The PDK used here is ASAP7 with modified .lib files: the timing, capacitance and power values were changed, while the .lef, .gds and wire RC files are unchanged. All results below are for the modified .lib, and differ from what the original PDK gives.

<file path="src/rtl/one_hot_demux.sv">
// One-hot scatter: steers a valid/ready stream to one of N output ports.
// Single hold register, full throughput. Illegal selects are dropped and counted.
module one_hot_demux #(
  parameter int WIDTH = 64,
  parameter int N     = 2
) (
  input  logic             clk,
  input  logic             rst,
  input  logic             in_valid,
  input  logic [WIDTH-1:0] in_data,
  input  logic [N-1:0]     in_select,
  output logic             in_ready,
  output logic [N-1:0]     out_valid,
  output logic [WIDTH-1:0] out_data [N-1:0],
  input  logic [N-1:0]     out_ready,
  input  logic             err_clear,
  output logic             err_sticky,
  output logic [15:0]      err_count
);

  if (!(N == 1 || N == 2 || N == 4 || N == 8)) begin : g_bad_n
    $error("one_hot_demux: N must be 1, 2, 4 or 8");
  end

  typedef enum logic {EMPTY, FULL} state_t;

  state_t           r_state;
  state_t           w_state_nxt;
  logic [N-1:0]     r_dest;
  logic [WIDTH-1:0] r_data;
  logic             r_sticky;
  logic [15:0]      r_count;

  logic             w_dest_ready;
  logic             w_accept;
  logic             w_legal;
  logic             w_drain;
  logic             w_load;
  logic             w_err_ev;
  logic             w_sticky_nxt;
  logic [15:0]      w_count_nxt;

  // r_dest is one-hot whenever FULL, so this picks out_ready[d]
  assign w_dest_ready = |(r_dest & out_ready);
  assign in_ready     = (r_state == EMPTY) | w_dest_ready;
  assign w_accept     = in_valid & in_ready;
  assign w_legal      = $onehot(in_select);
  assign w_drain      = (r_state == FULL) & w_dest_ready;
  assign w_err_ev     = w_accept & ~w_legal;

  always_comb begin
    w_state_nxt = r_state;
    w_load      = 1'b0;
    unique case (r_state)
      EMPTY: begin
        if (w_accept && w_legal) begin
          w_state_nxt = FULL;
          w_load      = 1'b1;
        end
      end
      FULL: begin
        if (w_accept && w_legal) begin
          w_load = 1'b1;
        end else if (w_drain) begin
          w_state_nxt = EMPTY;
        end
      end
    endcase
  end

  // a clear coincident with an illegal accept keeps that one event
  always_comb begin
    w_sticky_nxt = r_sticky;
    w_count_nxt  = r_count;
    if (err_clear) begin
      w_sticky_nxt = w_err_ev;
      w_count_nxt  = {15'd0, w_err_ev};
    end else if (w_err_ev) begin
      w_sticky_nxt = 1'b1;
      if (r_count != 16'hFFFF) begin
        w_count_nxt = r_count + 16'd1;
      end
    end
  end

  always_ff @(posedge clk or posedge rst) begin
    if (rst) begin
      r_state  <= EMPTY;
      r_dest   <= '0;
      r_data   <= '0;
      r_sticky <= 1'b0;
      r_count  <= '0;
    end else begin
      r_state  <= w_state_nxt;
      r_sticky <= w_sticky_nxt;
      r_count  <= w_count_nxt;
      if (w_load) begin
        r_dest <= in_select;
        r_data <= in_data;
      end
    end
  end

  assign out_valid  = (r_state == FULL) ? r_dest : '0;
  assign err_sticky = r_sticky;
  assign err_count  = r_count;

  for (genvar i = 0; i < N; i++) begin : g_out
    assign out_data[i] = r_data;
  end

endmodule

</file>
<file path="config.mk">
export PLATFORM = asap7
export DESIGN_NAME = one_hot_demux
export DESIGN_NICKNAME = d
export VERILOG_FILES = /design/src/rtl/one_hot_demux.sv
export SDC_FILE = /design/constraint.sdc
export NUM_CORES = 1
export LEC_CHECK = 0
export ABC_CLOCK_PERIOD_IN_PS = 300
export BC_NLDM_LIB_FILES = /design/modified/asap7sc7p5t_AO_RVT_FF_nldm_211120.lib /design/modified/asap7sc7p5t_INVBUF_RVT_FF_nldm_220122.lib /design/modified/asap7sc7p5t_OA_RVT_FF_nldm_211120.lib /design/modified/asap7sc7p5t_SIMPLE_RVT_FF_nldm_211120.lib /design/modified/asap7sc7p5t_SEQ_RVT_FF_nldm_220123.lib
export BUFFER_PORTS_ARGS = -buffer_cell BUFx2_ASAP7_75t_R
export CELL_PAD_IN_SITES_DETAIL_PLACEMENT = 1
export CELL_PAD_IN_SITES_GLOBAL_PLACEMENT = 1
export CORE_MARGIN = 0.75
export CORE_UTILIZATION = 38
export CORNER = BC
export CTS_BUF_LIST = BUFx2_ASAP7_75t_R
export CTS_CLUSTER_DIAMETER = 50
export DETAILED_ROUTE_END_ITERATION = 10
export GPL_TIMING_DRIVEN = 0
export PLACE_DENSITY = 0.92
export SYNTH_ARGS = -nofsm -noshare
export SYNTH_HDL_FRONTEND = slang
export SYNTH_SLANG_ARGS = --single-unit
export TNS_END_PERCENT = 20
</file>
<file path="constraint.sdc">
# times in ps, capacitances in fF
create_clock -name clk -period 300 [get_ports clk]
set_input_delay 45 -clock clk [delete_from_list [all_inputs] [get_ports clk]]
set_output_delay 45 -clock clk [all_outputs]
set_load 2 [all_outputs]
</file>
<file path="asap7_excerpts/config.mk">
# From asap7/config.mk (excerpt)
# The design's config.mk overrides what is set with ?=.
export DONT_USE_CELLS          = *x1p*_ASAP7* *xp*_ASAP7*
export DONT_USE_CELLS          += SDF* ICG*
export MIN_ROUTING_LAYER       ?= M2
export MIN_CLK_ROUTING_LAYER   ?= M4
export MAX_ROUTING_LAYER       ?= M7
</file>
<file path="asap7_excerpts/tech.lef">
# From asap7/lef/asap7_tech_1x_201209.lef (excerpt)
LAYER M1
  TYPE ROUTING ;
  DIRECTION VERTICAL ;
  PITCH 0.036 ;
  WIDTH 0.018 ;
END M1
LAYER M2
  TYPE ROUTING ;
  DIRECTION HORIZONTAL ;
  WIDTH 0.018 ;
  PITCH 0.045 0.036 ;
END M2
LAYER M3
  TYPE ROUTING ;
  DIRECTION VERTICAL ;
  PITCH 0.036 ;
  WIDTH 0.018 ;
END M3
LAYER M4
  TYPE ROUTING ;
  DIRECTION HORIZONTAL ;
  PITCH 0.048 ;
  WIDTH 0.024 ;
END M4
LAYER M5
  TYPE ROUTING ;
  DIRECTION VERTICAL ;
  PITCH 0.048 ;
  WIDTH 0.024 ;
END M5
LAYER M6
  TYPE ROUTING ;
  DIRECTION HORIZONTAL ;
  PITCH 0.064 ;
  WIDTH 0.032 ;
END M6
LAYER M7
  TYPE ROUTING ;
  DIRECTION VERTICAL ;
  PITCH 0.064 ;
  WIDTH 0.032 ;
  TYPE ROUTING ;
  DIRECTION VERTICAL ;
END M7
# From asap7/lef/asap7sc7p5t_28_R_1x_220121a.lef (excerpt)
SITE asap7sc7p5t
  CLASS CORE ;
  SIZE 0.054 BY 0.270 ;
END asap7sc7p5t
</file>
<file path="asap7_excerpts/setRC.tcl">
# From asap7/setRC.tcl (excerpt)
# Resistance in kohm and capacitance in fF, per um of wire. Final timing uses extracted values instead.
set_layer_rc -layer M2 -resistance 4.62311E-02 -capacitance 1.84542E-01
set_layer_rc -layer M3 -resistance 3.63251E-02 -capacitance 1.53955E-01
set_layer_rc -layer M4 -resistance 2.03083E-02 -capacitance 1.89434E-01
set_layer_rc -layer M5 -resistance 1.93005E-02 -capacitance 1.71593E-01
set_layer_rc -layer M6 -resistance 1.18619E-02 -capacitance 1.76146E-01
set_layer_rc -layer M7 -resistance 1.25311E-02 -capacitance 1.47030E-01
set_wire_rc -signal -resistance 3.23151E-02 -capacitance 1.73323E-01
set_wire_rc -clock -resistance 5.13971E-02 -capacitance 1.44549E-01
</file>
<file path="asap7_excerpts/modified/cells.lib">
/* modified .lib (not the original values) */
/* An excerpt, not the whole library; the values are the modified ones that the flow read. It holds,
   for a selection of cell families, the type with the most instances after synthesis (run 1). It
   also covers part of the worst setup path after layout (run 1). Some of that path's arcs have
   their delay table, with only the index points near the path's slews and loads. Of an arc's
   conditions, only those that set its delay on the path are kept. Further tables are examples, with
   their first few index points only. Units and nominal conditions, the same in each file, are given
   once. Everything else is left out. */
/* /design/modified/asap7sc7p5t_AO_RVT_FF_nldm_211120.lib (modified) */
library (asap7sc7p5t_AO_RVT_FF_nldm_211120) {
  delay_model : table_lookup;
  capacitive_load_unit (1,ff);
  leakage_power_unit : "1pW";
  time_unit : "1ps";
  voltage_unit : "1V";
  nom_voltage : 0.77;
  lu_table_template (delay_template_7x7_x1) {
    variable_1 : input_net_transition;
    variable_2 : total_output_net_capacitance;
  }
  cell (AO21x1_ASAP7_75t_R) {
    area : 0.08748;
    leakage_power () {
      value : 78.7345;
    }
    pin (Y) {
      direction : output;
      function : "(A1 * A2) + (B)";
    }
    pin (A1) {
      direction : input;
      capacitance : 0.576607;
    }
    pin (A2) {
      direction : input;
      capacitance : 0.589781;
    }
    pin (B) {
      direction : input;
      capacitance : 0.590051;
    }
  }
  cell (AOI221x1_ASAP7_75t_R) {
    area : 0.20412;
    pin (Y) {
      direction : output;
      function : "(!A1 * !B1 * !C) + (!A1 * !B2 * !C) + (!A2 * !B1 * !C) + (!A2 * !B2 * !C)";
      timing () {
        related_pin : "B2";
        timing_sense : negative_unate;
        timing_type : combinational;
        when : "(A1 * !A2 * B1 * !C)";
        cell_fall (delay_template_7x7_x1) {
          index_1 ("10, 20, 40");
          index_2 ("2.88, 5.76, 11.52");
          values ( \
            "19.1883, 30.2812, 52.3545", \
            "21.0245, 32.1535, 54.2892", \
            "24.5118, 36.0417, 58.1669" \
          );
        }
      }
    }
    pin (A1) {
      direction : input;
      capacitance : 0.907367;
    }
    pin (A2) {
      direction : input;
      capacitance : 0.864629;
    }
    pin (B1) {
      direction : input;
      capacitance : 0.909594;
    }
    pin (B2) {
      direction : input;
      capacitance : 0.871594;
    }
    pin (C) {
      direction : input;
      capacitance : 0.886607;
    }
  }
}
/* /design/modified/asap7sc7p5t_INVBUF_RVT_FF_nldm_220122.lib (modified) */
library (asap7sc7p5t_INVBUF_RVT_FF_nldm_211120) {
  lu_table_template (delay_template_7x7_x1) {
    variable_1 : input_net_transition;
    variable_2 : total_output_net_capacitance;
  }
  cell (BUFx2_ASAP7_75t_R) {
    area : 0.0729;
    leakage_power () {
      value : 81.7599;
    }
    pin (Y) {
      direction : output;
      function : "A";
      timing () {
        related_pin : "A";
        timing_sense : positive_unate;
        timing_type : combinational;
        cell_rise (delay_template_7x7_x1) {
          index_1 ("40, 80, 160");
          index_2 ("1.44, 2.88, 5.76");
          values ( \
            "24.9812, 27.8208, 32.7488", \
            "30.7247, 33.7218, 38.765", \
            "38.0074, 41.2776, 46.5686" \
          );
        }
      }
    }
    pin (A) {
      direction : input;
      capacitance : 0.577042;
    }
  }
  cell (INVx1_ASAP7_75t_R) {
    area : 0.04374;
    leakage_power () {
      value : 23.4837;
    }
    pin (Y) {
      direction : output;
      function : "!A";
    }
    pin (A) {
      direction : input;
      capacitance : 0.888831;
    }
  }
  cell (INVx3_ASAP7_75t_R) {
    area : 0.0729;
    pin (Y) {
      direction : output;
      function : "!A";
      timing () {
        related_pin : "A";
        timing_sense : negative_unate;
        timing_type : combinational;
        cell_rise (delay_template_7x7_x1) {
          index_1 ("40, 80, 160");
          index_2 ("5.76, 11.52");
          values ( \
            "21.6302, 30.6085", \
            "29.0955, 40.8404", \
            "39.4781, 55.6807" \
          );
        }
      }
    }
    pin (A) {
      direction : input;
      capacitance : 2.54729;
    }
  }
}
/* /design/modified/asap7sc7p5t_OA_RVT_FF_nldm_211120.lib (modified) */
library (asap7sc7p5t_OA_RVT_FF_nldm_211120) {
  lu_table_template (delay_template_7x7_x1) {
    variable_1 : input_net_transition;
    variable_2 : total_output_net_capacitance;
  }
  power_lut_template (power_template_7x7_x1) {
    variable_1 : input_transition_time;
    variable_2 : total_output_net_capacitance;
  }
  cell (OA21x2_ASAP7_75t_R) {
    area : 0.10206;
    leakage_power () {
      value : 130.232;
    }
    pin (Y) {
      direction : output;
      function : "(A1 * B) + (A2 * B)";
      timing () {
        related_pin : "A1";
        timing_sense : positive_unate;
        timing_type : combinational;
        cell_rise (delay_template_7x7_x1) {
          index_1 ("5, 10");
          index_2 ("1.44, 2.88, 5.76");
          values ( \
            "19.8829, 23.1, 28.6104", \
            "21.7408, 24.9586, 30.4648" \
          );
        }
      }
      internal_power () {
        related_pin : "B";
        when : "(!A1 * A2)";
        rise_power (power_template_7x7_x1) {
          index_1 ("5, 10");
          index_2 ("1.44, 2.88, 5.76");
          values ( \
            "0.236577, 0.247525, 0.259725", \
            "0.230148, 0.24037, 0.253219" \
          );
        }
      }
    }
    pin (A1) {
      direction : input;
      capacitance : 0.686376;
    }
    pin (A2) {
      direction : input;
      capacitance : 0.719824;
    }
    pin (B) {
      direction : input;
      capacitance : 0.706316;
    }
  }
}
/* /design/modified/asap7sc7p5t_SIMPLE_RVT_FF_nldm_211120.lib (modified) */
library (asap7sc7p5t_SIMPLE_RVT_FF_nldm_250407) {
  lu_table_template (delay_template_7x7) {
    variable_1 : input_net_transition;
    variable_2 : total_output_net_capacitance;
  }
  power_lut_template (power_template_7x7) {
    variable_1 : input_transition_time;
    variable_2 : total_output_net_capacitance;
  }
  cell (AND2x2_ASAP7_75t_R) {
    area : 0.08748;
    cell_leakage_power : 48.4364;
    leakage_power () {
      value : 48.4364;
    }
    pin (Y) {
      direction : output;
      function : "(A * B)";
      timing () {
        related_pin : "A";
        timing_sense : positive_unate;
        timing_type : combinational;
        cell_rise (delay_template_7x7) {
          index_1 ("5, 10, 20");
          index_2 ("1.44, 2.88");
          values ( \
            "15.8326, 18.5436", \
            "16.8894, 19.5978", \
            "18.7754, 21.4982" \
          );
        }
      }
    }
    pin (A) {
      direction : input;
      capacitance : 0.62208;
    }
    pin (B) {
      direction : input;
      capacitance : 0.634712;
    }
  }
  cell (NAND2x1_ASAP7_75t_R) {
    area : 0.08748;
    cell_leakage_power : 45.2741;
    leakage_power () {
      value : 45.2741;
    }
    pin (Y) {
      direction : output;
      function : "(!A) + (!B)";
      timing () {
        related_pin : "A";
        timing_sense : negative_unate;
        timing_type : combinational;
        cell_rise (delay_template_7x7) {
          index_1 ("5, 10, 20");
          index_2 ("0.72, 1.44");
          values ( \
            "9.69368, 12.1965", \
            "11.7425, 14.2603", \
            "15.3679, 18.3636" \
          );
        }
      }
      internal_power () {
        related_pin : "B";
        rise_power (power_template_7x7) {
          index_1 ("5, 10");
          index_2 ("0.72, 1.44");
          values ( \
            "0.305611, 0.334131", \
            "0.278735, 0.303479" \
          );
        }
      }
    }
    pin (A) {
      direction : input;
      capacitance : 1.10056;
    }
    pin (B) {
      direction : input;
      capacitance : 1.10216;
    }
  }
  cell (NOR2x1_ASAP7_75t_R) {
    area : 0.08748;
    cell_leakage_power : 31.6523;
    leakage_power () {
      value : 31.6523;
    }
    pin (Y) {
      direction : output;
      function : "(!A * !B)";
      timing () {
        related_pin : "A";
        timing_sense : negative_unate;
        timing_type : combinational;
        cell_rise (delay_template_7x7) {
          index_1 ("5, 10, 20");
          index_2 ("0.72, 1.44, 2.88");
          values ( \
            "7.48223, 9.5654, 13.6398", \
            "8.8262, 10.9759, 15.0707", \
            "10.5577, 13.1207, 17.6706" \
          );
        }
      }
    }
    pin (A) {
      direction : input;
      capacitance : 1.02407;
    }
    pin (B) {
      direction : input;
      capacitance : 1.03794;
    }
  }
  cell (OR3x1_ASAP7_75t_R) {
    area : 0.08748;
    cell_leakage_power : 68.4383;
    leakage_power () {
      value : 68.4383;
    }
    pin (Y) {
      direction : output;
      function : "(A) + (B) + (C)";
      timing () {
        related_pin : "A";
        timing_sense : positive_unate;
        timing_type : combinational;
        cell_rise (delay_template_7x7) {
          index_1 ("5, 10, 20");
          index_2 ("0.72, 1.44, 2.88");
          values ( \
            "12.3821, 14.962, 19.7976", \
            "14.1263, 16.7095, 21.5544", \
            "16.5089, 19.1292, 24.0405" \
          );
        }
      }
    }
    pin (A) {
      direction : input;
      capacitance : 0.647158;
    }
    pin (B) {
      direction : input;
      capacitance : 0.607055;
    }
    pin (C) {
      direction : input;
      capacitance : 0.639805;
    }
  }
  cell (TIEHIx1_ASAP7_75t_R) {
    area : 0.04374;
    cell_leakage_power : 0.795658;
    leakage_power () {
      value : 0.795658;
    }
    pin (H) {
      direction : output;
      function : "1";
    }
  }
  cell (XNOR2x2_ASAP7_75t_R) {
    area : 0.16038;
    cell_leakage_power : 126.579;
    leakage_power () {
      value : 126.579;
    }
    pin (Y) {
      direction : output;
      function : "(A * B) + (!A * !B)";
      timing () {
        related_pin : "A";
        timing_sense : non_unate;
        timing_type : combinational;
        cell_rise (delay_template_7x7) {
          index_1 ("5, 10");
          index_2 ("1.44, 2.88, 5.76");
          values ( \
            "21.3574, 23.6928, 27.8857", \
            "22.5474, 24.8884, 29.0771" \
          );
        }
      }
    }
    pin (A) {
      direction : input;
      capacitance : 1.08224;
    }
    pin (B) {
      direction : input;
      capacitance : 1.01434;
    }
  }
}
/* /design/modified/asap7sc7p5t_SEQ_RVT_FF_nldm_220123.lib (modified) */
library (asap7sc7p5t_SEQ_RVT_FF_nldm_220123) {
  lu_table_template (delay_template_7x7) {
    variable_1 : input_net_transition;
    variable_2 : total_output_net_capacitance;
  }
  power_lut_template (passive_power_template_7x1) {
    variable_1 : input_transition_time;
  }
  cell (DFFASRHQNx1_ASAP7_75t_R) {
    area : 0.37908;
    leakage_power () {
      value : 120.123;
    }
    pin (QN) {
      direction : output;
      function : "IQN";
      timing () {
        related_pin : "CLK";
        timing_sense : non_unate;
        timing_type : rising_edge;
        cell_fall (delay_template_7x7) {
          index_1 ("20, 40, 80");
          index_2 ("1.44, 2.88, 5.76, 11.52");
          values ( \
            "38.0578, 43.4342, 51.6205, 64.8231", \
            "41.5826, 46.9512, 55.1441, 68.3548", \
            "46.2646, 51.6362, 59.8254, 73.0502" \
          );
        }
      }
    }
    pin (CLK) {
      direction : input;
      capacitance : 0.583656;
      internal_power () {
        when : "(!D * !RESETN * !SETN * !QN)";
        rise_power (passive_power_template_7x1) {
          index_1 ("5, 10, 20");
          values ( \
            "0.578685, 0.570312, 0.562202" \
          );
        }
      }
    }
    pin (D) {
      direction : input;
      capacitance : 0.723178;
    }
    pin (RESETN) {
      direction : input;
      capacitance : 0.931374;
    }
    pin (SETN) {
      direction : input;
      capacitance : 1.35077;
    }
    ff (IQN,IQNN) {
      clear : "!SETN";
      clocked_on : "CLK";
      next_state : "!D";
      preset : "!RESETN";
    }
  }
}
</file>
Results with the modified .lib:
Word level (Yosys, flattened, before mapping):

Cells that the tools add are included.

* logic and storage cells: 31
* bits in registers: 84
* bits of input ports: 72

* $add $sub $neg: 2
* reduce and logical (&&, ||, !) cells: 5
* bitwise logic cells: 7
* equal/unequal tests: 2
* muxes and demuxes: 10

Operator list (count)
* $mux W16: 3
* $add A16 B1 Y16 const B: 1
* $ne A16 B16 Y1 const B: 1
* $mux W1: 5
* $reduce_bool A2 Y1: 2
* $and A1 B1 Y1: 3
* $add A1 B1 Y2: 1
* $and A2 B2 Y2: 1
* $eq A2 B1 Y1 const B: 1
* $mux W2: 1
* $not A1 Y1: 2
* $pmux W1 S2: 1
* $reduce_and A2 Y1: 1
* $reduce_or A2 Y1: 1
* $logic_and A1 B1 Y1: 1
* $or A1 B1 Y1: 1

Logic depth before layout (Yosys ltp):

Gate-level depths: netlist (run 1).

* word-level depth: 7
* depth in mapped cells: 7

Worst setup path before layout (run 1):

No wires, ideal clock.

* kind: reg-to-reg
* start: reg r_count[0], in the netlist err_count[0]
* end: reg r_count[13], in the netlist err_count[13]
* arrival time: 211.5 ps
* stages on the path, launching flop included: 6
* path slack: 75.1 ps
* period minus slack after synthesis: 224.9 ps
* setup time: 13.4 ps
* path buffers: 0
* data required time: 286.6 ps
* path through: DFFASRHQNx1 > OR3x2 > OR2x2 > OR4x1 > OR4x1 > NAND3x1

* longest elaborated chain between the ends: 4
* elaborated cells between the ends (all ways): 7
* those cells by class: 1 x add/sub; 1 x eq/ne; 3 x mux; 2 x reduce/logical

RTL lines
* from (decl): line 32 `logic [15:0] r_count;`
* from (signal assigned): line 96 `r_count <= w_count_nxt;`
* $add A16 B1 Y16: line 81 `w_count_nxt = r_count + 16'd1;`
* $mux W16: line 80 `if (r_count != 16'hFFFF) begin`
* $mux W16: line 78 `end else if (w_err_ev) begin`
* $mux W16: line 75 `if (err_clear) begin`

Parallel ways exist; a longest one is shown, timed or not. The select of a mux whose other input is x is not followed.
A chain may end at the register's enable or synchronous reset.

Final worst setup path (run 1):

* start: reg r_dest[0]
* end: out in_ready

* longest elaborated chain between the ends: 3

RTL lines
* from (decl): line 29 `logic [N-1:0] r_dest;`
* from (signal assigned): line 98 `r_dest <= in_select;`
* $and A2 B2 Y2: line 44 `assign w_dest_ready = |(r_dest & out_ready);`
* $reduce_or A2 Y1: line 44
* $or A1 B1 Y1: line 45 `assign in_ready = (r_state == EMPTY) | w_dest_ready;`
* to (decl): line 12 `output logic in_ready,`

Every way passes these cells.

The excerpt's cells in the synthesized netlist (run 1):

Instances and area
* INVx1: count 87, area of all instances 3.805 um2
* DFFASRHQNx1: count 84, area of all instances 31.843 um2
* NAND2x1: count 67, area of all instances 5.861 um2
* BUFx2: count 67, area of all instances 4.884 um2
* OA21x2: count 66, area of all instances 6.736 um2
* OR3x1: count 12, area of all instances 1.050 um2
* NOR2x1: count 9, area of all instances 0.787 um2
* AO21x1: count 8, area of all instances 0.700 um2
* AND2x2: count 5, area of all instances 0.437 um2
* XNOR2x2: count 2, area of all instances 0.321 um2
* AOI221x1: count 1, area of all instances 0.204 um2
* INVx3: count 1, area of all instances 0.073 um2
* TIEHIx1: count 1, area of all instances 0.044 um2
* other types (20): count 61, area of all instances 6.823 um2
* total: count 471, area of all instances 63.569 um2

Cell delays on the worst setup path of the routed design (run 1):

Loads are pin plus wire capacitance. Wire resistance can move a delay away from a plain table lookup.

* kind: reg-to-output
* clock arrival at the launching flip-flop: 61.3 ps

Arc by arc
* DFFASRHQNx1: arc CLK -> QN, transitions rise -> fall, input wire delay 0.0 ps, input transition 40.0 ps, load capacitance 4.12 fF, cell delay 50.2 ps, output arrival 111.4 ps
* INVx1: arc A -> Y, transitions fall -> rise, input wire delay 0.6 ps, input transition 29.5 ps, load capacitance 1.02 fF, cell delay 14.2 ps, output arrival 126.2 ps
* AOI221x1: arc B2 -> Y, transitions rise -> fall, input wire delay 0.1 ps, input transition 16.8 ps, load capacitance 5.56 fF, cell delay 30.5 ps, output arrival 156.8 ps
* INVx3: arc A -> Y, transitions fall -> rise, input wire delay 0.6 ps, input transition 59.2 ps, load capacitance 8.99 fF, cell delay 30.3 ps, output arrival 187.7 ps
* BUFx2: arc A -> Y, transitions rise -> rise, input wire delay 1.6 ps, input transition 41.7 ps, load capacitance 2.36 fF, cell delay 26.9 ps, output arrival 216.2 ps

* arrival time: 216.5 ps
* data required time: 255.0 ps
* path slack: 38.5 ps

Results with the modified .lib:
==> metrics.md, run 1 <==
| Metric | Value |
|---|---|
| Mean number of vias per cell | `6.13` |
| IO buf count | `~220` |
| Fmax | `approximately 3800 MHz` |
| Reg clk slew, reported paths | `about 40 ps` |
| M2 Usage GRT | `23.4%` |
| CTS tree | `done` |
| Post-CTS Resized | `0` |
| Area Overhead vs Synth | `45.5%` |
| # hold bufs at CTS | `43` |
| Mapped Area | `63.6 µm²` |
| Cell Area, Placed | `86.6 µm²` |
| Sequential share of the synthesized area | `about half` |
| Die X | `between 10 and 15 µm` |
| Final Setup Violations | `0` |
| Router iterations before antenna repair | `3` |
| Yosys warning count | `1` |
| M3 usage | `a little under a quarter` |
| Postcts setup bufs | `0` |
| Syn_area_per_cell | `between 0.1 and 0.15 µm²` |
| CP arrival | `217 ps` |
| WL final | `between 2 and 2.5 mm` |
| Fill cell count | `around 1300` |
| Area of the multi-input gates | `around 21 µm²` |
| Tot Pwr | `about 2.1 mW` |
| Power Dens Cells | `roughly 23000 nW/µm²` |
| Hold Slack | `approximately 9.5 ps` |
| Setup slack at placement | `between 50 and 60 ps` |
| Global route hottest layer | `M3` |
| # Max-Cap Violations | `0` |
| RSZ-0062 raised after global routing | `no` |
| CP cell instances | `INVx1, AOI221x1, INVx3, BUFx2` |
| First-pass GRT wire length | `approximately 3 mm` |
| Fin Clk Skew | `roughly 5.6 ps` |
| CP peak stage delay | `between 50 and 60 ps` |
| Worst setup slack after layout | `38.5 ps` |
| Cell area after layout | `roughly 90 µm²` |
| Worst R2R Start | `r_dest[0]` |
| CP bufs+invs | `3` |
| WL/cell | `around 2.1 µm` |
| GRT Util Overall | `11.2%` |
| Register area | `around 32 µm²` |
| Lkg Pwr | `a little over 40 nW` |
| CP delay by family, top | `buffers and inverters` |
| Die area | `208 µm²` |
| Final Cycle Share | `between 80 and 90%` |
| DR iter-0 viols | `100` |
| RePlAce Congestion | `0.580` |
| Outcome | `complete, no violations` |
| GR Layer Usage M4 | `3.71%` |
| H-tree depth | `3` |
| Cell depth of the worst flop-to-flop path | `7` |
| Worst path depth | `4` |
| Distinct cells, synth | `33` |
| Clk sinks | `84` |
| Mapped Cells | `between 400 and 500` |
| Drt drc | `0` |
| Final design utilization | `56.5%` |
| Initial Util | `approximately two fifths` |
| Root Buffer | `BUFx2` |
| Slowest CP cell | `DFFASRHQNx1` |
| CP endpoint | `in_ready` |
| Core area | `roughly 160 µm²` |
| I/O pin count | `220` |
| Die Span Y | `between 10 and 15 µm` |
| Rel. slew slack | `between 70 and 80%` |
| Min cycle time layout | `about 260 ps` |
| Vias | `between 5000 and 6000` |
| DP HPWL | `~1.4 mm` |
| Fraction of registers with async set/reset | `between 90% and 100%` |
| Slew at the pin closest to its max-slew limit | `approximately 68 ps` |
| Worst Path Required | `255 ps` |
| CP startpoint kind | `register` |
| Latest clock arrival within the worst-skew pair | `61 ps` |
| Share of cells above drive strength 1 | `between 50% and 60%` |
| Synthesized flop and latch total | `84` |
| Main synth FF type | `DFFASRHQNx1` |
| CTS buffer count | `9` |
| Clk buf depth | `2` |
| Crit path from | `r_dest[0]` |
| Rows | `47` |
| Commonest non-fill, non-tap cells in the layout | `BUFx2 (361), INVx1 (86), DFFASRHQNx1 (84), TIEHIx1 (84), NAND2x1 (67)` |
| Detail Route Antenna Nets | `0` |
| VDD IR max | `between 4000 and 5000 µV` |
| CP endpoint kind | `output pin` |
| ANT cells | `0` |
| Worst hold path class | `in2reg` |
| Global route total overflow | `0` |
| Pins Over Slew Limit | `0` |
| Largest net degree at the start of global routing | `between 40 and 50` |
| Worst r2r dst | `r_data[60]` |
| Vias in the first global route | `roughly 5400` |
| Crit Path Category | `reg2out` |
| Final hold vios | `0` |
| Commonest non-fill, non-tap cell in the layout | `BUFx2` |
| R2R Setup Slk | `~46 ps` |
| Critical path peak fanout | `9` |
| Final #Nets | `between 900 and 1000` |
==> final cells by class <==
class | count | area share [%]
flip-flops and latches | 84 | 34.4
repair buffers | 287 | 23.2
multi-input cells | 215 | 22.9
plain buffers | 82 | 7.08
inverters | 89 | 4.29
tie cells | 84 | 3.97
well taps | 94 | 2.96
clock buffers | 9 | 0.709
clock inverters | 6 | 0.473
==> stage by stage <==
stage	setup TNS, ps	instances
after floorplan	0	554
after CTS	0	927
after detailed placement	0	869
after global placement	-3240	867
after global routing	0	950
final	0	950
==> worst min path at each step <==
stage | endpoint | slack, ps | start | cells after the start
5_1_grt | r_dest[0] | 4 | in_select[1] | 3
6_report | r_dest[0] | 9 | in_select[1] | 3
2_1_floorplan | r_dest[0] | 36 | r_dest[0] | 1
3_5_place_dp | err_count[10] | 39 | err_count[10] | 1
4_1_cts | r_data[42] | 0.08 | in_data[42] | 2
3_3_place_gp | r_dest[0] | 38 | r_dest[0] | 1
==> kinds of logic (layout without fill, tap and decap cells) <==
logic type             Yosys count  in the layout  synth area share (%)
AO/OA/AOI/OAI                   90             90                  15.0
XOR/XNOR                         2              2                 0.505
AND/OR/NAND/NOR                123            123                  17.8
other                            1             84                0.0688
flip-flops                      84             84                  50.1
buffers and inverters          171            473                  16.5
==> cells in the mapped netlist (2+ instances only) <==
master,count,area (µm²)
AND2x2,5,0.437
AND3x1,5,0.437
AND4x1,3,0.306
AND5x1,3,0.350
AO21x1,8,0.700
AOI211x1,2,0.350
AOI21x1,2,0.233
BUFx2,67,4.88
BUFx3,9,0.787
BUFx6f,6,0.875
DFFASRHQNx1,84,31.8
INVx1,87,3.81
NAND2x1,67,5.86
NOR2x1,9,0.787
OA211x2,4,0.467
OA21x2,66,6.74
OAI21x1,4,0.467
OR2x2,3,0.262
OR3x1,12,1.05
OR3x2,3,0.306
OR4x1,7,0.714
OR5x1,3,0.350
XNOR2x2,2,0.321
==> per-layer routing <==
| layer | part of all wire (%) | wire length (µm) |
|---|---|---|
| M3 | 50 | 1010 |
| M5 | 5.0 | 101 |
| M4 | 12 | 235 |
| M2 | 32 | 649 |
| M7 | 0.15 | 3 |
| M6 | 0 | 0 |
==> flip-flops by register name (all words and copies together) (netlist names) <==
register,flops
r_state,1
err_sticky,1
r_data,64
r_dest,2
err_count,16
==> tightest hold or removal path: stages <==
cell and delay, ps:
BUFx2 12, BUFx2 19, AOI22x1 9
==> power breakdown <==
part / internal, mW / leakage [nW] / switching (mW) / total, mW
clock network: 0.0547 / 0.579 / 0.169 / 0.224
registers: 0.899 / 6.28 / 0.0969 / 0.996
logic: 0.467 / 33.4 / 0.430 / 0.897
total: 1.42 / 40.2 / 0.697 / 2.12
No activity file was read; power rests on OpenSTA's default activity.
==> run 2, diff against run 1 <==
==> config.mk (replaced) <==
export PLATFORM = asap7
export DESIGN_NAME = one_hot_demux
export DESIGN_NICKNAME = d
export VERILOG_FILES = /design/src/rtl/one_hot_demux.sv
export SDC_FILE = /design/constraint.sdc
export NUM_CORES = 1
export LEC_CHECK = 0
export ABC_AREA = 1
export ABC_CLOCK_PERIOD_IN_PS = 300
export BC_NLDM_LIB_FILES = /design/modified/asap7sc7p5t_AO_RVT_FF_nldm_211120.lib /design/modified/asap7sc7p5t_INVBUF_RVT_FF_nldm_220122.lib /design/modified/asap7sc7p5t_OA_RVT_FF_nldm_211120.lib /design/modified/asap7sc7p5t_SIMPLE_RVT_FF_nldm_211120.lib /design/modified/asap7sc7p5t_SEQ_RVT_FF_nldm_220123.lib
export BUFFER_PORTS_ARGS = -buffer_cell BUFx3_ASAP7_75t_R
export CELL_PAD_IN_SITES_DETAIL_PLACEMENT = 1
export CELL_PAD_IN_SITES_GLOBAL_PLACEMENT = 1
export CORE_MARGIN = 1
export CORE_UTILIZATION = 38
export CORNER = BC
export CTS_BUF_LIST = BUFx2_ASAP7_75t_R
export CTS_CLUSTER_DIAMETER = 50
export DETAILED_ROUTE_END_ITERATION = 10
export GPL_TIMING_DRIVEN = 0
export PLACE_DENSITY = 0.91
export SYNTH_ARGS = -nofsm -noshare
export SYNTH_HDL_FRONTEND = slang
export SYNTH_SLANG_ARGS = --single-unit
export TNS_END_PERCENT = 20
Results with the modified .lib:
==> run 2 against run 1 <==
  * Clock skew is 1.1 ps higher
  * Setup slack better by 37 ps
  * Via count down 1.8%
  * Largest cell class unchanged
  * Sequential power is 16% higher
  * Register-to-register slack improved by 30 ps
  * Cell area rose by 7.1%
  * First-iteration DRC count is 23% higher
  * Largest power group is now combinational logic
  * Critical path type is now reg2reg
  * Critical path depth up 3
  * Fmax up 16%
  * Hold slack worse by 3.0 ps
==> metrics.md, run 2 <==
| Metric | Value |
|---|---|
| CP bufs+invs | `1 (was 3)` |
| Lkg Pwr | `40.8 nW (was 40.2 nW)` |
| Global route total overflow | `0 (unchanged)` |
| Reg clk slew, reported paths | `43 ps (was 40 ps)` |
| CP arrival | `273 ps (was 217 ps)` |
| CTS buffer count | `9 (unchanged)` |
| Commonest non-fill, non-tap cells in the layout | `BUFx3 (225), BUFx2 (148), INVx1 (91) (was BUFx2 (361), INVx1 (86), DFFASRHQNx1 (84), TIEHIx1 (84), NAND2x1 (67))` |
| Post-CTS Resized | `0 (unchanged)` |
| Most used cell, CP | `AOI21x1` |
| Sequential share of power | `40.9% (was 47.1%)` |
| Critical path peak fanout | `10 (was 9)` |
| RSZ-0062 raised after global routing | `no (unchanged)` |
| Mean number of vias per cell | `5.81 (was 6.13)` |
| Die X | `15.3 µm (was 14.4 µm)` |
| Xor and xnor fraction of the mapped netlist area | `1.91% (was 0.505%)` |
| First-pass GRT wire length | `2.72 mm (was 2.94 mm)` |
| Crit Path Category | `reg2reg (was reg2out)` |
| Vias | `5719 (was 5821)` |
| Share of cells above drive strength 1 | `48.8% (was 55.0%)` |
| WL/cell | `1.92 µm (was 2.11 µm)` |
| Root Buffer | `BUFx2 (unchanged)` |
| Biggest register | `r_data (unchanged)` |
| Outcome | `complete, no violations (unchanged)` |
| Area Overhead vs Synth | `47.1% (was 45.5%)` |
| Main synth FF type | `DFFASRHQNx1 (unchanged)` |
| Synth top area share | `47.3% (was 50.1%)` |
| Commonest non-fill, non-tap cell in the layout | `BUFx3 (was BUFx2)` |
| R2R Setup Slk | `75 ps (was 46 ps)` |
| Distinct cells, synth | `30 (was 33)` |
| Comb power frac | `51.2% (was 42.4%)` |
| Cell area after layout | `99.1 µm² (was 92.5 µm²)` |
| Final Cycle Share | `74.9% (was 87.2%)` |
| DR iter-0 viols | `123 (was 100)` |
| Rows | `49 (was 47)` |
| Switch Pwr | `928 µW (was 697 µW)` |
| Fraction of registers with async set/reset | `100% (unchanged)` |
| Commonest cells post-synth | `INVx1 (90), DFFASRHQNx1 (84), BUFx2 (79) (was INVx1 (87), DFFASRHQNx1 (84), BUFx2 (67), NAND2x1 (67), OA21x2 (66))` |
| Die area | `234 µm² (was 208 µm²)` |
| Simple logic cell fraction of the synthesized area | `18.8% (was 17.8%)` |
| Internal power | `1.90 mW (was 1.42 mW)` |
| Main combinational cell family by area after synthesis | `simple AND/OR/NAND/NOR gates (unchanged)` |
| Worst r2r dst | `err_count[8] (was r_data[60])` |
| Slowest CP cell | `DFFASRHQNx1 (unchanged)` |
| CP cell instances | `NOR2x2, NAND3x2, NOR3x2, AOI21x1, BUFx6f, AOI21x1, AOI21x1 (was INVx1, AOI221x1, INVx3, BUFx2)` |
| Final #Nets | `953 (was 924)` |
| Fill cell count | `1370 (was 1303)` |
| Largest net degree at the start of global routing | `43 (was 41)` |
| CP peak stage delay | `56 ps (was 50 ps)` |
| Clock share of power | `7.9% (was 10.6%)` |
| Count leader, synth | `INVx1 (unchanged)` |
| Pins Over Slew Limit | `0 (unchanged)` |
| I/O pin count | `220 (unchanged)` |
| Worst setup slack after layout | `75.2 ps (was 38.5 ps)` |
| WL final | `1.89 mm (was 2.00 mm)` |
| Clk sinks | `84 (unchanged)` |
| Worst path depth | `7 (was 4)` |
| Final hold vios | `0 (unchanged)` |
| Latest clock arrival within the worst-skew pair | `62 ps (was 61 ps)` |
| CTS tree | `done (unchanged)` |
| Crit path from | `err_count[1] (was r_dest[0])` |
| Adder-cell share of the synthesized area | `0% (unchanged)` |
| Largest cells by area after synthesis | `DFFASRHQNx1 (47%), AO21x1 (9.1%), AND3x1 (8.7%), BUFx2 (8.6%), INVx1 (5.8%) (was DFFASRHQNx1 (50%), OA21x2 (11%), NAND2x1 (9.2%), BUFx2 (7.7%), INVx1 (6.0%))` |
| Power Dens Cells | `28600 nW/µm² (was 22900 nW/µm²)` |
| Cell Area, Placed | `93.6 µm² (was 86.6 µm²)` |
| DP HPWL | `1.42 mm (was 1.39 mm)` |
| Syn_area_per_cell | `0.133 µm² (was 0.135 µm²)` |
| Fmax | `4450 MHz (was 3820 MHz)` |
| Core area | `176 µm² (was 164 µm²)` |
| Die Span Y | `15.3 µm (was 14.4 µm)` |
| GRT Util Overall | `9.21% (was 11.2%)` |
| Post-synthesis compound-gate area fraction | `14.8% (was 15.0%)` |
| Synthesized flop and latch total | `84 (unchanged)` |
| Initial Util | `38.3% (was 38.8%)` |
| Detail Route Antenna Nets | `0 (unchanged)` |
| Rel. slew slack | `72.1% (was 78.7%)` |
| Min cycle time layout | `225 ps (was 262 ps)` |
| Fin Clk Skew | `6.76 ps (was 5.62 ps)` |
| CP delay by family, top | `simple AND/OR/NAND/NOR gates (was buffers and inverters)` |
| Post-synth top area cell | `DFFASRHQNx1 (unchanged)` |
| H-tree depth | `3 (unchanged)` |
| Max reg flops | `64 (unchanged)` |
| CP startpoint kind | `register (unchanged)` |
| Worst Path Required | `348 ps (was 255 ps)` |
| Setup slack at placement | `79.4 ps (was 52.6 ps)` |
| VDD IR max | `6220 µV (was 4340 µV)` |
| Cell depth of the worst flop-to-flop path | `7 (unchanged)` |
| # Max-Cap Violations | `0 (unchanged)` |
| RePlAce Congestion | `0.563 (was 0.580)` |
| Vias in the first global route | `5468 (was 5438)` |
| Clk buf depth | `2 (unchanged)` |
| Mapped Area | `67.3 µm² (was 63.6 µm²)` |
| Sw frac | `32.8% (was 32.9%)` |
| Hold Path Origin | `in_data[7] (was in_select[1])` |
| Slew at the pin closest to its max-slew limit | `89.2 ps (was 68.2 ps)` |
| Final Setup Violations | `0 (unchanged)` |
| CP endpoint | `err_count[8] (was in_ready)` |
| CP endpoint kind | `register (was output pin)` |
| Router iterations before antenna repair | `3 (unchanged)` |
| ANT cells | `0 (unchanged)` |
| Yosys warning count | `1 (unchanged)` |
| Drt drc | `0 (unchanged)` |
| Worst R2R Start | `err_count[1] (was r_dest[0])` |
| Sequential share of the synthesized area | `47.3% (was 50.1%)` |
| IO buf count | `218 (was 219)` |
| Worst hold path class | `in2reg (unchanged)` |
| Cells on Worst Hold Path | `3 (unchanged)` |
| Mapped Cells | `507 (was 471)` |
run 2: worst reg2reg max path: cells and delay by family, from the launching register on:
kind | cells | stage delay, ps
buffers and inverters | 1 | 26
flip-flops | 1 | 56
AO/OA/AOI/OAI | 3 | 44
AND/OR/NAND/NOR | 3 | 85
run 2: area by class of cell:
type,count,area [µm²],area share [%]
multi-input combinational,234,23.9,24.1
clock inverter,7,0.467,0.471
timing repair buffer,280,24.1,24.3
sequential,84,31.8,32.1
inverter,98,4.52,4.56
buffer,90,7.04,7.11
tap,98,2.86,2.88
tie,84,3.67,3.71
clock buffer,9,0.656,0.662
run 2: how the worst min path moves through the flow:
stage	endpoint	slack, ps
6_report	r_data[7]	7
3_5_place_dp	err_sticky	39
2_1_floorplan	err_sticky	36
3_3_place_gp	err_sticky	37
4_1_cts	r_data[32]	0.02
5_1_grt	r_data[13]	0.4
run 2: cells by family (layout without fill, tap and decap cells):
kind of cell	after synthesis	after routing
simple gates	126	126
xor+xnor	8	8
compound gates	100	100
other cells	1	84
flops	84	84
buf+inv	188	484
run 2: layer usage:
| layer | share of wire [%] | GRT usage [%] | wire length, µm | vias to the layer above |
|---|---|---|---|---|
| M1 | - | - | - | 2180 |
| M2 | 34 | 19.6 | 643 | 3017 |
| M3 | 49 | 17.9 | 922 | 405 |
| M4 | 11 | 3.39 | 214 | 117 |
| M5 | 5.9 | 4.56 | 111 | 0 |
| M6 | 0 | 0 | 0 | 0 |
| M7 | 0 | 0 | 0 | - |
run 2: power by group through the flow:
stage	logic (mW)	clock network (mW)	registers (mW)
finish	1.45	0.224	1.16
global route	1.51	0.241	1.17
CTS	1.44	0.229	1.16
detailed placement	1.43	0	1.18
global placement	1.41	0	1.18
floorplan	0.824	0	1.18
run 2: repair_timing:
action | CTS | global route
hold buffers | 6 | 54
setup buffers | 0 | 0
hold endpoints to repair | 5 | 54
run 2: metrics by stage:
stage          utilization (%)  hold slack (ps)  cells  setup TNS [ps]  total power, mW
6_report                  56.4             6.54    984               0             2.83
2_1_floorplan                -             35.7    590               0             2.00
4_1_cts                   54.1           0.0224    930               0             2.82
3_3_place_gp              52.9             36.8    906           -3291             2.59
3_5_place_dp              53.2             38.8    908               0             2.61
5_1_grt                   56.4            0.401    984               0             2.92
==> run 3, diff against run 2 <==
--- a/config.mk
+++ b/config.mk
@@ -6,7 +6,7 @@
 export NUM_CORES = 1
 export LEC_CHECK = 0
 export ABC_AREA = 1
-export ABC_CLOCK_PERIOD_IN_PS = 300
+export ABC_CLOCK_PERIOD_IN_PS = 216
 export BC_NLDM_LIB_FILES = /design/modified/asap7sc7p5t_AO_RVT_FF_nldm_211120.lib /design/modified/asap7sc7p5t_INVBUF_RVT_FF_nldm_220122.lib /design/modified/asap7sc7p5t_OA_RVT_FF_nldm_211120.lib /design/modified/asap7sc7p5t_SIMPLE_RVT_FF_nldm_211120.lib /design/modified/asap7sc7p5t_SEQ_RVT_FF_nldm_220123.lib
 export BUFFER_PORTS_ARGS = -buffer_cell BUFx3_ASAP7_75t_R
 export CELL_PAD_IN_SITES_DETAIL_PLACEMENT = 1
==> constraint.sdc (replaced) <==
# times in ps, capacitances in fF
create_clock -name clk -period 216 [get_ports clk]
set_input_delay 32.4 -clock clk [delete_from_list [all_inputs] [get_ports clk]]
set_output_delay 32.4 -clock clk [all_outputs]
set_load 2 [all_outputs]
Results with the modified .lib:
==> run 3 against run 2 <==
  * Sequential power grew 38%
  * Register-to-register slack lost 67 ps
  * Flip-flop and latch count is the same
  * Cell area grew 1.9%
  * Combinational power grew 42%
  * Setup slack lost 67 ps
  * Clock-buffer cell count grew 1
  * Critical path depth is the same
  * Die area is the same
  * Clock power grew 33%
  * Highest routed layer unchanged
==> metrics.md, run 3 (synthesis results as in run 2) <==
| Metric | Value |
|---|---|
| Max reg flops | `64 (unchanged)` |
| First-pass GRT wire length | `3.10 mm (was 2.72 mm)` |
| Worst Path Required | `265 ps (was 348 ps)` |
| Setup TNS | `0 ps (unchanged)` |
| Die X | `15.3 µm (unchanged)` |
| IO buf count | `218 (unchanged)` |
| Detail Route Antenna Nets | `0 (unchanged)` |
| Initial Util | `38.3% (unchanged)` |
| Reg clk slew, reported paths | `39 ps (was 43 ps)` |
| I/O pin count | `220 (unchanged)` |
| Vias in the first global route | `6008 (was 5468)` |
| CTS buffer count | `9 (unchanged)` |
| H-tree depth | `3 (unchanged)` |
| Cell area after layout | `101 µm² (was 99.1 µm²)` |
| Most used cell, CP | `AOI21x1 (unchanged)` |
| Final hold vios | `0 (unchanged)` |
| Critical path peak fanout | `10 (unchanged)` |
| CP cell instances | `NOR2x2, NAND3x2, NOR3x2, AOI21x1, BUFx6f, AOI21x1, AOI21x1 (unchanged)` |
| Commonest non-fill, non-tap cells in the layout | `BUFx3 (228), BUFx2 (161), INVx1 (90) (was BUFx3 (225), BUFx2 (148), INVx1 (91))` |
| Final #Nets | `973 (was 953)` |
| Fill cell count | `1363 (was 1370)` |
| Clk buf depth | `2 (unchanged)` |
| Core area | `176 µm² (unchanged)` |
| Vias | `5974 (was 5719)` |
| Die area | `234 µm² (unchanged)` |
| RePlAce Congestion | `0.553 (was 0.563)` |
| Mean number of vias per cell | `5.96 (was 5.81)` |
| Rel. slew slack | `67.5% (was 72.1%)` |
| DP HPWL | `1.40 mm (was 1.42 mm)` |
| Power Dens Cells | `39300 nW/µm² (was 28600 nW/µm²)` |
| Final Setup Violations | `0 (unchanged)` |
| CP peak stage delay | `53 ps (was 56 ps)` |
| Largest net degree at the start of global routing | `40 (was 43)` |
| Slowest CP cell | `DFFASRHQNx1 (unchanged)` |
| Rows | `49 (unchanged)` |
| Commonest non-fill, non-tap cell in the layout | `BUFx3 (unchanged)` |
| Share of cells above drive strength 1 | `50.1% (was 48.8%)` |
| Global route total overflow | `0 (unchanged)` |
| Cell Area, Placed | `93.6 µm² (unchanged)` |
| Outcome | `complete, no violations (unchanged)` |
| Biggest register | `r_data (unchanged)` |
| Area Overhead vs Synth | `49.9% (was 47.1%)` |
| CP endpoint kind | `register (unchanged)` |
| GRT Util Overall | `10.5% (was 9.21%)` |
| WL final | `2.03 mm (was 1.89 mm)` |
| Clk sinks | `84 (unchanged)` |
| Final Cycle Share | `96.0% (was 74.9%)` |
| WL/cell | `2.03 µm (was 1.92 µm)` |
| # Max-Cap Violations | `0 (unchanged)` |
| Fin Clk Skew | `6.67 ps (was 6.76 ps)` |
| Hold Slack | `5.69 ps (was 6.54 ps)` |
| Slew at the pin closest to its max-slew limit | `104 ps (was 89.2 ps)` |
| RSZ-0062 raised after global routing | `yes (was no)` |
| Drt drc | `0 (unchanged)` |
| Lkg Pwr | `42.2 nW (was 40.8 nW)` |
| Crit Path Category | `reg2reg (unchanged)` |
| CP startpoint kind | `register (unchanged)` |
| Router iterations before antenna repair | `3 (unchanged)` |
| DR iter-0 viols | `116 (was 123)` |
| Fmax | `4820 MHz (was 4450 MHz)` |
| CTS tree | `done (unchanged)` |
| Worst hold path class | `in2reg (unchanged)` |
| Latest clock arrival within the worst-skew pair | `61 ps (was 62 ps)` |
| CP arrival | `256 ps (was 273 ps)` |
| Die Span Y | `15.3 µm (unchanged)` |
| Root Buffer | `BUFx2 (unchanged)` |
| VDD IR max | `9920 µV (was 6220 µV)` |
| ANT cells | `0 (unchanged)` |
| Min cycle time layout | `207 ps (was 225 ps)` |
| Pins Over Slew Limit | `0 (unchanged)` |
-- run 3: path summary, 6_finish.rpt --
| check | end | start | depth (start not counted) | slack (ps) |
|---|---|---|---|---|
| setup / recovery | err_count[8] | err_count[0] | 7 | 9 |
| hold / removal | r_dest[1] | in_select[1] | 4 | 6 |
| setup reg to reg | err_count[8] | err_count[0] | 7 | 9 |
| hold reg to reg | err_sticky | err_sticky | 1 | 37 |
| max in group asynchronous | r_data[56] | rst | 5 | 134 |
| min in group asynchronous | r_data[10] | rst | 4 | 7 |
-- run 3: power breakdown --
| part | total, mW | internal, mW | switching [mW] |
|---|---|---|---|
| sequential | 1.60 | 1.50 | 0.106 |
| combinational | 2.06 | 1.09 | 0.974 |
| clock | 0.299 | 0.0745 | 0.225 |
| total | 3.97 | 2.66 | 1.30 |
-- run 3: repair_timing --
action	in CTS	in global routing
setup buffers	4	1
gates resized for setup	3	8
endpoints found under the setup margin	64	60
hold buffers	68	7
hold endpoints to repair	75	7
pin swaps	1	3
-- run 3: layout make-up --
class	count	area [µm²]	area share [%]
Inverter	98	4.52	4.48
Tie cell	84	3.67	3.64
Clock buffer	10	0.729	0.722
Clock inverter	5	0.321	0.318
Buffer	90	7.26	7.19
Sequential cell	84	31.8	31.6
Tap cell	98	2.86	2.83
Timing Repair Buffer	300	25.6	25.4
Multi-Input combinational cell	234	24.1	23.9
-- run 3: metal layers --
layer | wire length [µm] | GRT usage, %
M4 | 202 | 3.08
M3 | 1040 | 23.2
M5 | 114 | 3.72
M2 | 675 | 21.0
M6 | 0 | 0
M7 | 0 | 0
-- run 3: through the flow --
stage	cells	setup slack [ps]	power [mW]	util (%)
after global placement	906	-0.529	3.59	52.9
final	1003	8.65	3.97	57.4
after global routing	1003	-2.03	4.08	57.4
after detailed placement	908	-0.539	3.63	53.2
after floorplan	590	14.5	2.78	-
after CTS	995	-1.14	3.94	56.9
-- run 3: worst max-delay path: cells and delay by family (launching register included) --
kind,cells,cell delay (ps)
AND/OR/NAND/NOR,3,74
AO/OA/AOI/OAI,3,39
flip-flops,1,53
buffers and inverters,1,26
